`src/rtl/arbitro_memoria_tabuleiro_if.sv`:
```
// rtl/arbitro_memoria_tabuleiro_if.sv - board memory arbiter bus: two requesters, VGA port, memory and read-return
interface arbitro_memoria_tabuleiro_if #(
  parameter int ADDR_W = 5
);
  logic              col_req;
  logic              col_jogador;
  logic              col_we;
  logic [ADDR_W-1:0] col_addr;
  logic [63:0]       col_wdata;
  logic              col_gnt;

  logic              val_req;
  logic              val_jogador;
  logic              val_we;
  logic [ADDR_W-1:0] val_addr;
  logic [63:0]       val_wdata;
  logic              val_gnt;

  logic              vga_jogador;
  logic [ADDR_W-1:0] vga_addr;

  logic [63:0]       mem_rdata_p1;
  logic [63:0]       mem_rdata_p2;
  logic [ADDR_W-1:0] mem_addr;
  logic [63:0]       mem_wdata;
  logic              wrenP1;
  logic              wrenP2;

  logic [63:0]       rd_data;
  logic              rd_valid;
  logic [1:0]        rd_src;

  modport master (
    output col_req, col_jogador, col_we, col_addr, col_wdata,
    output val_req, val_jogador, val_we, val_addr, val_wdata,
    output vga_jogador, vga_addr, mem_rdata_p1, mem_rdata_p2,
    input  col_gnt, val_gnt, mem_addr, mem_wdata, wrenP1, wrenP2,
    input  rd_data, rd_valid, rd_src
  );

  modport slave (
    input  col_req, col_jogador, col_we, col_addr, col_wdata,
    input  val_req, val_jogador, val_we, val_addr, val_wdata,
    input  vga_jogador, vga_addr, mem_rdata_p1, mem_rdata_p2,
    output col_gnt, val_gnt, mem_addr, mem_wdata, wrenP1, wrenP2,
    output rd_data, rd_valid, rd_src
  );
endinterface

```
`src/rtl/arbitro_memoria_tabuleiro.sv`:
```
// rtl/arbitro_memoria_tabuleiro.sv - shares the two board memories between colisor, validador and VGA
module arbitro_memoria_tabuleiro #(
  parameter int MAX_BURST = 32,
  parameter int ADDR_W    = 5
) (
  input  logic clk,
  input  logic resetGeral,
  arbitro_memoria_tabuleiro_if.slave bus
);
  typedef enum logic [1:0] {S_VGA, S_COL, S_VAL, S_GAP} state_t;

  localparam logic [5:0] BURST_LAST = 6'(MAX_BURST - 1);

  state_t            state;
  logic [5:0]        burst_cnt;
  logic              gap_from_val;
  logic              rd_valid_q;
  logic [1:0]        rd_src_q;
  logic              rd_jog_q;

  logic              col_gnt, val_gnt;
  logic              acc_we, acc_jog;
  logic [ADDR_W-1:0] acc_addr;
  logic [1:0]        acc_src;
  logic              burst_last;

  always_comb begin
    col_gnt    = (state == S_COL) && bus.col_req;
    val_gnt    = (state == S_VAL) && bus.val_req;
    acc_we     = 1'b0;
    acc_jog    = bus.vga_jogador;
    acc_addr   = bus.vga_addr;
    acc_src    = 2'd0;
    if (col_gnt) begin
      acc_we   = bus.col_we;
      acc_jog  = bus.col_jogador;
      acc_addr = bus.col_addr;
      acc_src  = 2'd1;
    end else if (val_gnt) begin
      acc_we   = bus.val_we;
      acc_jog  = bus.val_jogador;
      acc_addr = bus.val_addr;
      acc_src  = 2'd2;
    end
    burst_last = burst_cnt >= BURST_LAST;
  end

  assign bus.col_gnt   = col_gnt;
  assign bus.val_gnt   = val_gnt;
  assign bus.mem_addr  = acc_addr;
  assign bus.wrenP1    = acc_we && !acc_jog;
  assign bus.wrenP2    = acc_we && acc_jog;
  assign bus.mem_wdata = !acc_we ? 64'd0 : (col_gnt ? bus.col_wdata : bus.val_wdata);
  // Memories have one cycle of read latency, so the word arrives while the strobe is high.
  assign bus.rd_data   = !rd_valid_q ? 64'd0 : (rd_jog_q ? bus.mem_rdata_p2 : bus.mem_rdata_p1);
  assign bus.rd_valid  = rd_valid_q;
  assign bus.rd_src    = rd_src_q;

  always_ff @(posedge clk or negedge resetGeral) begin
    if (!resetGeral) begin
      state        <= S_VGA;
      burst_cnt    <= 6'd0;
      gap_from_val <= 1'b0;
      rd_valid_q   <= 1'b0;
      rd_src_q     <= 2'd0;
      rd_jog_q     <= 1'b0;
    end else begin
      rd_valid_q <= !acc_we;
      rd_src_q   <= acc_we ? 2'd0 : acc_src;
      rd_jog_q   <= acc_jog;
      case (state)
        S_VGA: begin
          burst_cnt <= 6'd0;
          if (bus.col_req)      state <= S_COL;
          else if (bus.val_req) state <= S_VAL;
        end
        S_COL: begin
          if (bus.col_req) begin
            if (burst_last) begin
              state        <= S_GAP;
              gap_from_val <= 1'b0;
              burst_cnt    <= 6'd0;
            end else begin
              burst_cnt <= burst_cnt + 6'd1;
            end
          end else begin
            burst_cnt <= 6'd0;
            state     <= bus.val_req ? S_VAL : S_VGA;
          end
        end
        S_VAL: begin
          if (bus.val_req) begin
            if (burst_last) begin
              state        <= S_GAP;
              gap_from_val <= 1'b1;
              burst_cnt    <= 6'd0;
            end else begin
              burst_cnt <= burst_cnt + 6'd1;
            end
          end else begin
            burst_cnt <= 6'd0;
            state     <= bus.col_req ? S_COL : S_VGA;
          end
        end
        default: begin
          // After a forced VGA slot the requester that was waiting goes first.
          burst_cnt <= 6'd0;
          if (gap_from_val) begin
            if (bus.col_req)      state <= S_COL;
            else if (bus.val_req) state <= S_VAL;
            else                  state <= S_VGA;
          end else begin
            if (bus.val_req)      state <= S_VAL;
            else if (bus.col_req) state <= S_COL;
            else                  state <= S_VGA;
          end
        end
      endcase
    end
  end
endmodule

```
`src/flat_wrapper.sv`:
```
// flat-port wrapper written by rule: the top's interface ports become plain ports
module arbitro_memoria_tabuleiro_flat 
#(
  parameter int MAX_BURST = 32,
  parameter int ADDR_W    = 5
)
  (clk, resetGeral, bus_col_req, bus_col_jogador, bus_col_we, bus_col_addr, bus_col_wdata, bus_val_req, bus_val_jogador, bus_val_we, bus_val_addr, bus_val_wdata, bus_vga_jogador, bus_vga_addr, bus_mem_rdata_p1, bus_mem_rdata_p2, bus_col_gnt, bus_val_gnt, bus_mem_addr, bus_mem_wdata, bus_wrenP1, bus_wrenP2, bus_rd_data, bus_rd_valid, bus_rd_src);
  arbitro_memoria_tabuleiro_if #(.ADDR_W(ADDR_W)) bus_i ();
  input  logic clk;
  input  logic resetGeral;
  input wire logic [$bits(bus_i.col_req)-1:0] bus_col_req;
  input wire logic [$bits(bus_i.col_jogador)-1:0] bus_col_jogador;
  input wire logic [$bits(bus_i.col_we)-1:0] bus_col_we;
  input wire logic [$bits(bus_i.col_addr)-1:0] bus_col_addr;
  input wire logic [$bits(bus_i.col_wdata)-1:0] bus_col_wdata;
  input wire logic [$bits(bus_i.val_req)-1:0] bus_val_req;
  input wire logic [$bits(bus_i.val_jogador)-1:0] bus_val_jogador;
  input wire logic [$bits(bus_i.val_we)-1:0] bus_val_we;
  input wire logic [$bits(bus_i.val_addr)-1:0] bus_val_addr;
  input wire logic [$bits(bus_i.val_wdata)-1:0] bus_val_wdata;
  input wire logic [$bits(bus_i.vga_jogador)-1:0] bus_vga_jogador;
  input wire logic [$bits(bus_i.vga_addr)-1:0] bus_vga_addr;
  input wire logic [$bits(bus_i.mem_rdata_p1)-1:0] bus_mem_rdata_p1;
  input wire logic [$bits(bus_i.mem_rdata_p2)-1:0] bus_mem_rdata_p2;
  output wire logic [$bits(bus_i.col_gnt)-1:0] bus_col_gnt;
  output wire logic [$bits(bus_i.val_gnt)-1:0] bus_val_gnt;
  output wire logic [$bits(bus_i.mem_addr)-1:0] bus_mem_addr;
  output wire logic [$bits(bus_i.mem_wdata)-1:0] bus_mem_wdata;
  output wire logic [$bits(bus_i.wrenP1)-1:0] bus_wrenP1;
  output wire logic [$bits(bus_i.wrenP2)-1:0] bus_wrenP2;
  output wire logic [$bits(bus_i.rd_data)-1:0] bus_rd_data;
  output wire logic [$bits(bus_i.rd_valid)-1:0] bus_rd_valid;
  output wire logic [$bits(bus_i.rd_src)-1:0] bus_rd_src;
  assign bus_i.col_req = bus_col_req;
  assign bus_i.col_jogador = bus_col_jogador;
  assign bus_i.col_we = bus_col_we;
  assign bus_i.col_addr = bus_col_addr;
  assign bus_i.col_wdata = bus_col_wdata;
  assign bus_i.val_req = bus_val_req;
  assign bus_i.val_jogador = bus_val_jogador;
  assign bus_i.val_we = bus_val_we;
  assign bus_i.val_addr = bus_val_addr;
  assign bus_i.val_wdata = bus_val_wdata;
  assign bus_i.vga_jogador = bus_vga_jogador;
  assign bus_i.vga_addr = bus_vga_addr;
  assign bus_i.mem_rdata_p1 = bus_mem_rdata_p1;
  assign bus_i.mem_rdata_p2 = bus_mem_rdata_p2;
  assign bus_col_gnt = bus_i.col_gnt;
  assign bus_val_gnt = bus_i.val_gnt;
  assign bus_mem_addr = bus_i.mem_addr;
  assign bus_mem_wdata = bus_i.mem_wdata;
  assign bus_wrenP1 = bus_i.wrenP1;
  assign bus_wrenP2 = bus_i.wrenP2;
  assign bus_rd_data = bus_i.rd_data;
  assign bus_rd_valid = bus_i.rd_valid;
  assign bus_rd_src = bus_i.rd_src;
  arbitro_memoria_tabuleiro #(.MAX_BURST(MAX_BURST), .ADDR_W(ADDR_W)) u_core (.clk(clk), .resetGeral(resetGeral), .bus(bus_i));
endmodule
```
`config.mk`:
```
export PLATFORM = ihp-sg13g2
export DESIGN_NAME = arbitro_memoria_tabuleiro_flat
export DESIGN_NICKNAME = d
export VERILOG_FILES = /design/src/rtl/arbitro_memoria_tabuleiro_if.sv /design/src/rtl/arbitro_memoria_tabuleiro.sv /design/src/flat_wrapper.sv
export SDC_FILE = /design/constraint.sdc
export NUM_CORES = 1
export LEC_CHECK = 0
export ABC_AREA = 1
export ABC_CLOCK_PERIOD_IN_PS = 1900
export BUFFER_PORTS_ARGS = -buffer_cell sg13g2_buf_4
export CELL_PAD_IN_SITES_DETAIL_PLACEMENT = 1
export CELL_PAD_IN_SITES_GLOBAL_PLACEMENT = 2
export CORE_MARGIN = 24
export CORE_UTILIZATION = 16
export CTS_CLUSTER_SIZE = 5
export DETAILED_ROUTE_END_ITERATION = 12
export PLACE_DENSITY_LB_ADDON = 0.1
export SLEW_MARGIN = 20
export SYNTH_ARGS = -nofsm -noshare
export SYNTH_HDL_FRONTEND = slang
export SYNTH_SLANG_ARGS = --single-unit
```
`constraint.sdc`:
```
create_clock -name clk -period 1.9 [get_ports clk]
set_clock_uncertainty 0.2 [all_clocks]
set_input_delay 0.285 -clock clk [delete_from_list [all_inputs] [get_ports clk]]
set_output_delay 0.285 -clock clk [all_outputs]
set_load 0.01 [all_outputs]
```
After elaboration in Yosys (flattened, before gate mapping). Cells that the tools add are included.

Bits in registers: 13. Input bits: 280. Word-level logic and storage cells: 57.

$add $sub $neg: 1. Magnitude comparators: 1. Equal/unequal tests: 7. Multiplexer cells: 33. Reduce and logical (&&, ||, !) cells: 9.

Operators by type and width (count): $mux W64 (4); $mux W2 (12); $mux W6 (3); $pmux W6 S2 (1); $mux W5 (2); $mux W1 (9); $add A6 B1 Y6 const B (1); $ge A6 B5 Y1 const B (1); $pmux W2 S3 (1); $reduce_and A5 Y1 (1); $logic_and A1 B1 Y1 (4); $ne A2 B1 Y1 const B (2); $ne A2 B2 Y1 const B (2); $ne A3 B3 Y1 const B (1); $eq A2 B1 Y1 const B (1); $eq A2 B2 Y1 const B (1); $logic_not A1 Y1 (2); $logic_not A2 Y1 (1); $pmux W1 S2 (1); $reduce_bool A2 Y1 (1).

Depth between registers and ports, before layout. Gate-level depths: netlist of run 1.

Word-level depth: 6. Mapped depth: 9.

Worst setup path before layout of run 1. Ideal clock, no wire load.

Kind: input port to output port. Start point: input bus_col_req. End point: output bus_mem_wdata[10]. Data arrival time: 0.974 ns. Data required time: 1.415 ns. Path slack: 0.441 ns. Cell stages on the path: 9. Buffers on the path: 3. Cells stage by stage: nand2_1 nor2_2 buf_4 nand2_1 o21ai_1 inv_2 buf_8 buf_16 a21oi_2.

Word-level cells in the longest chain between the ends: 3.

RTL lines: from (decl) (line flat_wrapper.sv:11) `input wire logic [$bits(bus_i.col_req)-1:0] bus_col_req;`; $logic_and A1 B1 Y1 (*) (line arbitro_memoria_tabuleiro.sv:28) `col_gnt = (state == S_COL) && bus.col_req;`; $mux W64 or $mux W1 (tied branches) (line arbitro_memoria_tabuleiro.sv:53, arbitro_memoria_tabuleiro.sv:34); $mux W64 (*) (line arbitro_memoria_tabuleiro.sv:53) `assign bus.mem_wdata = !acc_we ? 64'd0 : (col_gnt ? bus.col_wdata : bus.val_wdata);`; to (decl) (line flat_wrapper.sv:28) `output wire logic [$bits(bus_i.mem_wdata)-1:0] bus_mem_wdata;`.

Every way passes the cells marked *; elsewhere a longest branch is shown, timed or not.

Final worst setup path of run 1.
Start point: input bus_col_req. End point: output bus_mem_addr[2].

Word-level cells in the longest chain between the ends: 2.

RTL lines: $logic_and A1 B1 Y1 (line arbitro_memoria_tabuleiro.sv:28); $mux W5 (line arbitro_memoria_tabuleiro.sv:34) `if (col_gnt) begin`; to (decl) (line flat_wrapper.sv:27) `output wire logic [$bits(bus_i.mem_addr)-1:0] bus_mem_addr;`.

No other way between the ends.

==> results.cfg, run 1 <==
[outcome]
status = finished, final reports clean

[placed_design]
count_of_input_and_output_buffers = 419
final_weighted_congestion_of_routability_driven_global_placement = 0.644
detailedPlace.worstSlack_ns = 0.0425
detailed_place.area_um2 = 11300
numPlacedInstances = 982
place_hpwl_um = 32100

[setup_path]
cp-end-kind = output pin
worst-setup-path-type = primary input to output pin
required_ns = 1.41
data_arrival_at_the_endpoint_of_the_critical_path_ns = 1.27
cp_max_fo = 8
critical_path_startpoint_category = primary input

[route]
vias_per_cell = 5.09
wl_um = 34100
route.vias.total = 5019
drc = 0
drt_iter0_markers = 234
wl_per_cell_um = 34.6
ant_nets = 0
firstDrtPassIters = 4

[synthesis]
synthCells = 531
ys_types = 20
synth_top_flop_cell = sg13g2_dfrbpq_1
syn_area_per_cell_um2 = 9.69
syn_area_um2 = 5150
synthTopCellsByCount = sg13g2_nand2_1, sg13g2_a21oi_1, sg13g2_inv_1, sg13g2_o21ai_1, sg13g2_a21oi_2
post-synth-top-area-fraction_pct = 21.2
synth.largest_area_cell = sg13g2_nand2_1
syn-num-nets = 811
synth_seq_area_share_pct = 11.4
post-synth-top-count-cell = sg13g2_nand2_1
synthesis.yosys.warnings = 1
synth.top_cells.by_area = sg13g2_nand2_1, sg13g2_a21oi_1, sg13g2_a21oi_2, sg13g2_o21ai_1, sg13g2_dfrbpq_1
synth-seq-cells = 12

[cts]
clk_root_buffer_cell = sg13g2_buf_8
clock-sinks = 12
worst_setup_hold_path_clk_slew_ns = 0.03
clockBufferDepth = 2
clk-insertion-delay-late_ns = 0.13
cts_tree = done
htree_num_levels = 1
clock_buffer_count_from_cts = 3

[timing]
fin_tns_setup_ns = 0
layout_worst_path_cycle_share_pct = 92.5
setup_viol_count_final = 0
report.final.slew_viol_count = 0
postLayoutSetupSlackWorst_ns = 0.143
max-slew-margin-rel_pct = 86.5
drv_fanout = 0
worst-slew-pin-transition_ns = 0.339
final_hold_viol_count = 0
maxClockFrequency_ghz = 0.569
grt_setup_unrepaired = false
finalWorstPathRequiredPeriod_ns = 1.76

[floorplanning]
tap-cell-count = 0
boundaryPins = 420
effective_utilization_at_floorplan_pct = 16.5
die_width_um = 227
core_area_um2 = 31100
floorplan.die_area_um2 = 51700
die_h_um = 227
placement_rows = 46

[power_and_ir_drop]
power_leakage_nw = 1250
vdd.ir_drop.worst_mv = 4.14
power.total_mw = 2.74
power.density_cell_area_nw_per_um2 = 241

[finish]
stdcell_area_um2 = 11400
diode_insertion_count_for_antenna_repair = 0
layout-area-overhead-vs-synth_pct = 121
final_net_count = 1268
layout.filler_cells = 2421
drive_above_1_share_pct = 49.7
finalNonFillerCells = 986

[global_route]
grt_use_total_pct = 8.41
grt_pass1_vias = 5526
globalRouteOverflowTotal = 0
grt_first_pass_wirelength_um = 47100
antenna_found_initial = 0
largest_net_degree_at_the_start_of_global_routing = 9

[worst_hold_path]
hp_class = flop to flop

[job]
drv_cap = 0
-- metal layers --
layer   track usage, %  routed length (um)  vias up
Metal5               0                   0        -
Metal4          0.0680                 370        0
Metal3            14.2               16600       44
Metal2            19.9               17200     2350
Metal1               -                   -     2625
-- registers in the layout, indices dropped and copies added, names as in the netlist --
register,count
u_core.rd_jog_q,1
u_core.bus.rd_valid,1
u_core.state,2
u_core.gap_from_val,1
u_core.bus.rd_src,2
u_core.burst_cnt,5
-- cell usage in the layout (no fill, tap or decap), types with 2 or more instances in the layout --
cell,instances
sg13g2_inv_1,82
sg13g2_buf_4,421
sg13g2_a21oi_1,89
sg13g2_nand2_1,150
sg13g2_buf_2,8
sg13g2_buf_1,65
sg13g2_nor2b_1,2
sg13g2_dfrbpq_1,12
sg13g2_nand3_1,8
sg13g2_buf_8,7
sg13g2_nor2_1,14
sg13g2_nor3_1,3
sg13g2_a22oi_1,5
sg13g2_o21ai_1,65
sg13g2_inv_2,2
sg13g2_a21oi_2,50
-- final timing paths --
path / slack, ns / startpoint / end / cells past startpoint
setup reg to reg: 0.73 / u_core.state[0]$_DFFE_PN0P_ / u_core.gap_from_val$_DFFE_PN0P_ / 5
hold reg to reg: 0.06 / u_core.burst_cnt[0]$_DFF_PN0_ / u_core.burst_cnt[0]$_DFF_PN0_ / 1
setup / recovery: 0.14 / bus_col_req / bus_mem_addr[2] / 9
min in group asynchronous: 0.17 / resetGeral / u_core.state[0]$_DFFE_PN0P_ / 1
max in group asynchronous: 1.11 / resetGeral / u_core.bus.rd_src[1]$_DFF_PN0_ / 2
hold / removal: 0.06 / u_core.burst_cnt[0]$_DFF_PN0_ / u_core.burst_cnt[0]$_DFF_PN0_ / 1
-- through the flow --
step | util (%) | hold slack [ns]
after detailed placement | 36.3 | 0.0584
final | 36.6 | 0.0642
after global routing | 36.6 | 0.0905
after CTS | 36.5 | 0.0666
after floorplan | - | 0.0454
after global placement | 36.3 | 0.0599
-- layout make-up --
type / count / area (um2) / share of cell area, %
clock buffers: 3 / 70.8 / 0.621
inverters: 84 / 461 / 4.05
multi-input cells: 389 / 3520 / 30.9
flip-flops and latches: 12 / 588 / 5.16
repair buffers: 498 / 6750 / 59.3
-- what timing repair did --
item	4_1_cts	5_1_grt
resized for setup	0	2
hold buffers	0	0
setup buffers	0	1
endpoints found under the setup margin	0	60
-- power by group --
group	switching (mW)	internal, mW
clock network	0.0563	0.116
registers	0.0286	0.387
logic	1.06	1.09
-- cells by family (layout without fill, tap and decap cells) --
group                  count (synthesis)  after routing  share of synthesized area, %
AND/OR/NAND/NOR                      180            180                          26.1
buffers and inverters                130            585                          20.1
flip-flops                            12             12                          11.4
AO/OA/AOI/OAI                        209            209                          42.3
-- critical path, cell delays in order --
cell and delay [ns]:
sg13g2_buf_4 0.07, sg13g2_nand2_1 0.07, sg13g2_nor2_2 0.11, sg13g2_buf_4 0.14, sg13g2_buf_2 0.12, sg13g2_buf_2 0.14, sg13g2_a21oi_1 0.06, sg13g2_a22oi_1 0.14
sg13g2_buf_4 0.13
Note: power is estimated with default switching activity, not from simulation.
==> run 2: changes to the inputs <==
CELL_PAD_IN_SITES_DETAIL_PLACEMENT = not set   (was 1)
CELL_PAD_IN_SITES_GLOBAL_PLACEMENT = not set   (was 2)
CORE_UTILIZATION = 39   (was 16)
CTS_CLUSTER_SIZE = not set   (was 5)
PLACE_DENSITY = 0.9   (was not set)
PLACE_DENSITY_LB_ADDON = not set   (was 0.1)
==> run 2 against run 1 <==
Routed wire length up 1.7%. Flip-flop and latch count is the same. Combinational power is 2% higher. Final cell count shrank 0.10%. Critical endpoint is now bus_mem_wdata[0]. Largest cell class unchanged. Highest routed layer is now Metal5.
==> results.cfg, run 2 (synthesized netlist as in run 1, its figures left out) <==
[cts]
clockBufferDepth = 2
clock_buffer_count_from_cts = 3
htree_num_levels = 1
cts_tree = done
clk_root_buffer_cell = sg13g2_buf_4
clk-insertion-delay-late_ns = 0.17
clock-sinks = 12
worst_setup_hold_path_clk_slew_ns = 0.04
number_of_buffers_inserted_for_hold_repair_after_clock_tree_synthesis = 0

[timing]
worst-slew-pin-transition_ns = 0.403
max-slew-margin-rel_pct = 83.9
finalWorstPathRequiredPeriod_ns = 1.82
worst_hold_margin_ns = 0.0738
layout_worst_path_cycle_share_pct = 95.9
report.final.slew_viol_count = 0
maxClockFrequency_ghz = 0.549
drv_fanout = 0
final_hold_viol_count = 0
setup_viol_count_final = 0

[setup_path]
required_ns = 1.41
data_arrival_at_the_endpoint_of_the_critical_path_ns = 1.34
worst-setup-path-type = flop to output pin
cp-end-kind = output pin
critical_path_startpoint_category = flop
cp_max_fo = 7

[finish]
utilization_pct = 90.4
final_common_cell = sg13g2_buf_4
layout.filler_cells = 397
final_net_count = 1267
diode_insertion_count_for_antenna_repair = 0
drive_above_1_share_pct = 50.9
final_cell_mix = sg13g2_buf_4, sg13g2_nand2_1, sg13g2_a21oi_1
regMostFlops = u_core.burst_cnt
number_of_flip_flops_under_the_largest_register_name = 5
layout-area-overhead-vs-synth_pct = 121

[global_route]
antenna_found_initial = 0
globalRouteOverflowTotal = 0
grt_pass1_vias = 5054
largest_net_degree_at_the_start_of_global_routing = 9
grt_use_total_pct = 16.8
grt_first_pass_wirelength_um = 46900

[worst_hold_path]
hp_class = flop to flop

[route]
firstDrtPassIters = 5
wl_um = 34700
vias_per_cell = 5.53
ant_nets = 0
route.vias.total = 5450
drc = 0
wl_per_cell_um = 35.3
drt_iter0_markers = 416

[power_and_ir_drop]
vdd.ir_drop.worst_mv = 3.44
power.density_cell_area_nw_per_um2 = 238
power_leakage_nw = 234

[floorplanning]
floorplan.die_area_um2 = 26500
placement_rows = 29
die_width_um = 163
core_area_um2 = 12600
effective_utilization_at_floorplan_pct = 40.9
die_h_um = 163
tap-cell-count = 0
boundaryPins = 420

[placed_design]
place_hpwl_um = 31900
count_of_input_and_output_buffers = 419
final_weighted_congestion_of_routability_driven_global_placement = 0.740

[job]
drv_cap = 0

[outcome]
status = finished, final reports clean
==> run 2: changes by cell type in the layout (fill, tap and decap cells not counted) <==
cell | before | now
sg13g2_buf_8 | 7 | 3
sg13g2_buf_4 | 421 | 425
sg13g2_buf_1 | 65 | 53
sg13g2_buf_2 | 8 | 19
==> run 2: timing repair <==
action | 4_1_cts | 5_1_grt
resized for setup | 0 | 11
setup endpoints to repair | 0 | 31
setup buffers | 0 | 0
==> run 2: path summary, 6_finish.rpt <==
path | slack (ns) | depth (start not counted) | end | startpoint
min in group asynchronous | 0.10 | 1 | u_core.bus.rd_src[0]$_DFF_PN0_ | resetGeral
setup / recovery | 0.08 | 8 | bus_mem_wdata[0] | u_core.state[0]$_DFFE_PN0P_
hold reg to reg | 0.07 | 1 | u_core.burst_cnt[0]$_DFF_PN0_ | u_core.burst_cnt[0]$_DFF_PN0_
hold / removal | 0.07 | 1 | u_core.burst_cnt[0]$_DFF_PN0_ | u_core.burst_cnt[0]$_DFF_PN0_
max in group asynchronous | 1.10 | 2 | u_core.state[0]$_DFFE_PN0P_ | resetGeral
setup reg to reg | 0.55 | 7 | u_core.burst_cnt[1]$_DFF_PN0_ | u_core.state[0]$_DFFE_PN0P_
==> run 2: critical path, stage by stage, from the launching register on <==
cell,delay (ns)
sg13g2_dfrbpq_1,0.21
sg13g2_inv_1,0.07
sg13g2_nand3_1,0.13
sg13g2_o21ai_1,0.17
sg13g2_inv_2,0.09
sg13g2_buf_2,0.14
sg13g2_buf_2,0.14
sg13g2_a21oi_1,0.10
sg13g2_buf_4,0.12
==> run 2: final cells by class <==
type / count / area, um2 / share of cell area, %
flip-flops and latches: 12 / 588 / 5.17
inverters: 84 / 461 / 4.05
repair buffers: 497 / 6750 / 59.4
clock buffers: 3 / 43.5 / 0.383
multi-input cells: 389 / 3520 / 31.0
==> run 2: power breakdown <==
part / switching (mW) / total, mW / internal (mW)
Clock: 0.0517 / 0.110 / 0.0581
Combinational: 1.09 / 2.19 / 1.10
Sequential: 0.0258 / 0.412 / 0.386
==> run 2: routing by layer <==
metal	share of wire [%]	wire length [um]	GRT usage [%]	vias to the layer above
Metal2	42	14700	38.0	2490
Metal3	52	17900	29.6	333
Metal5	0.43	150	0	-
Metal4	5.7	1960	0.685	10
Metal1	-	-	-	2617
==> run 2: metrics by stage <==
step	power, mW	setup TNS (ns)	instance area (um2)	instances	setup WS (ns)
5_1_grt	2.87	-0.101	11400	985	-0.0192
2_1_floorplan	1.30	0	5150	531	0.441
4_1_cts	2.68	0	11300	985	0.0404
6_report	2.71	0	11400	985	0.0781
3_5_place_dp	2.56	0	11300	982	0.0890
3_3_place_gp	2.47	0	11300	977	0.213
==> run 3: changes to the inputs <==
--- a/config.mk
+++ b/config.mk
@@ -12,5 +12,5 @@
 export CORE_UTILIZATION = 39
 export DETAILED_ROUTE_END_ITERATION = 12
-export PLACE_DENSITY = 0.9
+export PLACE_DENSITY = 0.89
 export SLEW_MARGIN = 20
 export SYNTH_ARGS = -nofsm -noshare
==> constraint.sdc (replaced) <==
create_clock -name clk -period 1.9 [get_ports clk]
set_clock_uncertainty 0.2 [all_clocks]
set_input_delay 0.095 -clock clk [delete_from_list [all_inputs] [get_ports clk]]
set_output_delay 0.095 -clock clk [all_outputs]
set_load 0.01 [all_outputs]
==> run 3 against run 2 <==
Setup slack worse by 0.0056 ns. First-iteration DRC count is 11% higher. Maximum frequency is 0.30% lower. Routed wire length is 4.7% higher. Final cell count is 0.81% higher. Combinational power hardly changed. Power is 0.19% higher. Critical path depth stayed put. Core utilization is 0.10 points higher. Non-clock buffer count is 8 higher. Register-to-register slack worse by 0.28 ns.
==> results.cfg, run 3 (synthesized netlist as in run 1, its figures left out) <==
[setup_path]
cp_max_fo = 8
critical_path_startpoint_category = flop
data_arrival_at_the_endpoint_of_the_critical_path_ns = 1.53
cp-end-kind = output pin
required_ns = 1.60
worst-r2r-setup-slack_ns = 0.27
worst-setup-path-type = flop to output pin

[finish]
diode_insertion_count_for_antenna_repair = 0
regMostFlops = u_core.burst_cnt
layout-area-overhead-vs-synth_pct = 121
utilization_pct = 90.5
layout.filler_cells = 400
number_of_flip_flops_under_the_largest_register_name = 5
final_common_cell = sg13g2_buf_4
stdcell_area_um2 = 11400
final_net_count = 1275
final_cell_mix = sg13g2_buf_4, sg13g2_nand2_1, sg13g2_a21oi_1
drive_above_1_share_pct = 48.2

[floorplanning]
boundaryPins = 420
die_h_um = 163
floorplan.die_area_um2 = 26500
tap-cell-count = 0
effective_utilization_at_floorplan_pct = 40.9
placement_rows = 29
core_area_um2 = 12600
die_width_um = 163

[timing]
final_hold_viol_count = 0
worst-slew-pin-transition_ns = 0.368
drv_fanout = 0
maxClockFrequency_ghz = 0.547
max-slew-margin-rel_pct = 85.3
setup_viol_count_final = 0
layout_worst_path_cycle_share_pct = 96.2
finalWorstPathRequiredPeriod_ns = 1.83
fin_tns_setup_ns = 0
report.final.slew_viol_count = 0
postLayoutSetupSlackWorst_ns = 0.0726

[route]
firstDrtPassIters = 4
wl_um = 36400
route.vias.total = 5513
vias_per_cell = 5.55
drt_iter0_markers = 460
ant_nets = 0
wl_per_cell_um = 36.6
drc = 0

[cts]
clock_buffer_count_from_cts = 3
clock-sinks = 12
cts_tree = done
clk_root_buffer_cell = sg13g2_buf_4
htree_num_levels = 1
worst_setup_hold_path_clk_slew_ns = 0.05
clockBufferDepth = 2
clk-insertion-delay-late_ns = 0.17

[job]
drv_cap = 0

[global_route]
grt_use_total_pct = 17.4
globalRouteOverflowTotal = 0
grt_pass1_vias = 5020
antenna_found_initial = 0
grt_first_pass_wirelength_um = 47700
largest_net_degree_at_the_start_of_global_routing = 9

[power_and_ir_drop]
power_leakage_nw = 229
power.density_cell_area_nw_per_um2 = 238
power.total_mw = 2.71
vdd.ir_drop.worst_mv = 3.60

[placed_design]
count_of_input_and_output_buffers = 419
detailedPlace.worstSlack_ns = 0.216
final_weighted_congestion_of_routability_driven_global_placement = 0.777
place_hpwl_um = 33300
detailed_place.area_um2 = 11200

[outcome]
status = finished, final reports clean

[worst_hold_path]
hp_class = primary input to flop
## run 3: path summary, 6_finish.rpt
kind	start	to	cells after the start
hold / removal	bus_val_req	u_core.state[1]$_DFFE_PN0P_	5
min in group asynchronous	resetGeral	u_core.burst_cnt[3]$_DFF_PN0_	2
max in group asynchronous	resetGeral	u_core.bus.rd_src[0]$_DFF_PN0_	3
hold reg to reg	u_core.burst_cnt[0]$_DFF_PN0_	u_core.burst_cnt[0]$_DFF_PN0_	1
setup / recovery	u_core.state[0]$_DFFE_PN0P_	bus_mem_wdata[56]	8
setup reg to reg	u_core.state[0]$_DFFE_PN0P_	u_core.rd_jog_q$_DFF_PN0_	7
## run 3: final cells by class
class                      count  area (um2)  share of cell area, %
timing repair buffer         505        6770                   59.5
clock buffer                   3        43.5                  0.383
inverter                      84         461                   4.05
sequential                    12         588                   5.17
multi-input combinational    389        3520                   30.9
## run 3: power breakdown
group | switching [mW] | internal [mW] | total [mW]
Combinational | 1.12 | 1.07 | 2.19
Clock | 0.0548 | 0.0582 | 0.113
Sequential | 0.0213 | 0.385 | 0.407
Total | 1.20 | 1.52 | 2.71
## run 3: critical path, cell delays in order (launching register included)
cell	delay (ns)
sg13g2_dfrbpq_1	0.21
sg13g2_inv_1	0.08
sg13g2_nand3_1	0.12
sg13g2_o21ai_1	0.29
sg13g2_inv_2	0.12
sg13g2_buf_2	0.15
sg13g2_buf_1	0.15
sg13g2_a21oi_1	0.12
sg13g2_buf_4	0.13
## run 3: stage by stage
step | hold slack [ns] | std cells
after global placement | 0.0577 | 977
after CTS | 0.0287 | 986
final | 0.0739 | 993
after global routing | 0.0704 | 993
after floorplan | -0.00799 | 531
after detailed placement | 0.0619 | 977
## run 3: layer usage
layer,vias up,part of all wire [%],track usage [%],wire (um)
Metal5,-,0.45,0.310,162
Metal4,6,6.5,0.942,2350
Metal2,2560,39,36.8,14200
Metal3,311,54,31.9,19600
Metal1,2636,-,-,-
## run 3: repair_timing
item	4_1_cts	5_1_grt
endpoints found under the hold margin	7	0
hold buffers	6	0
resized for setup	0	2
setup buffers	0	7
setup endpoints to repair	0	35
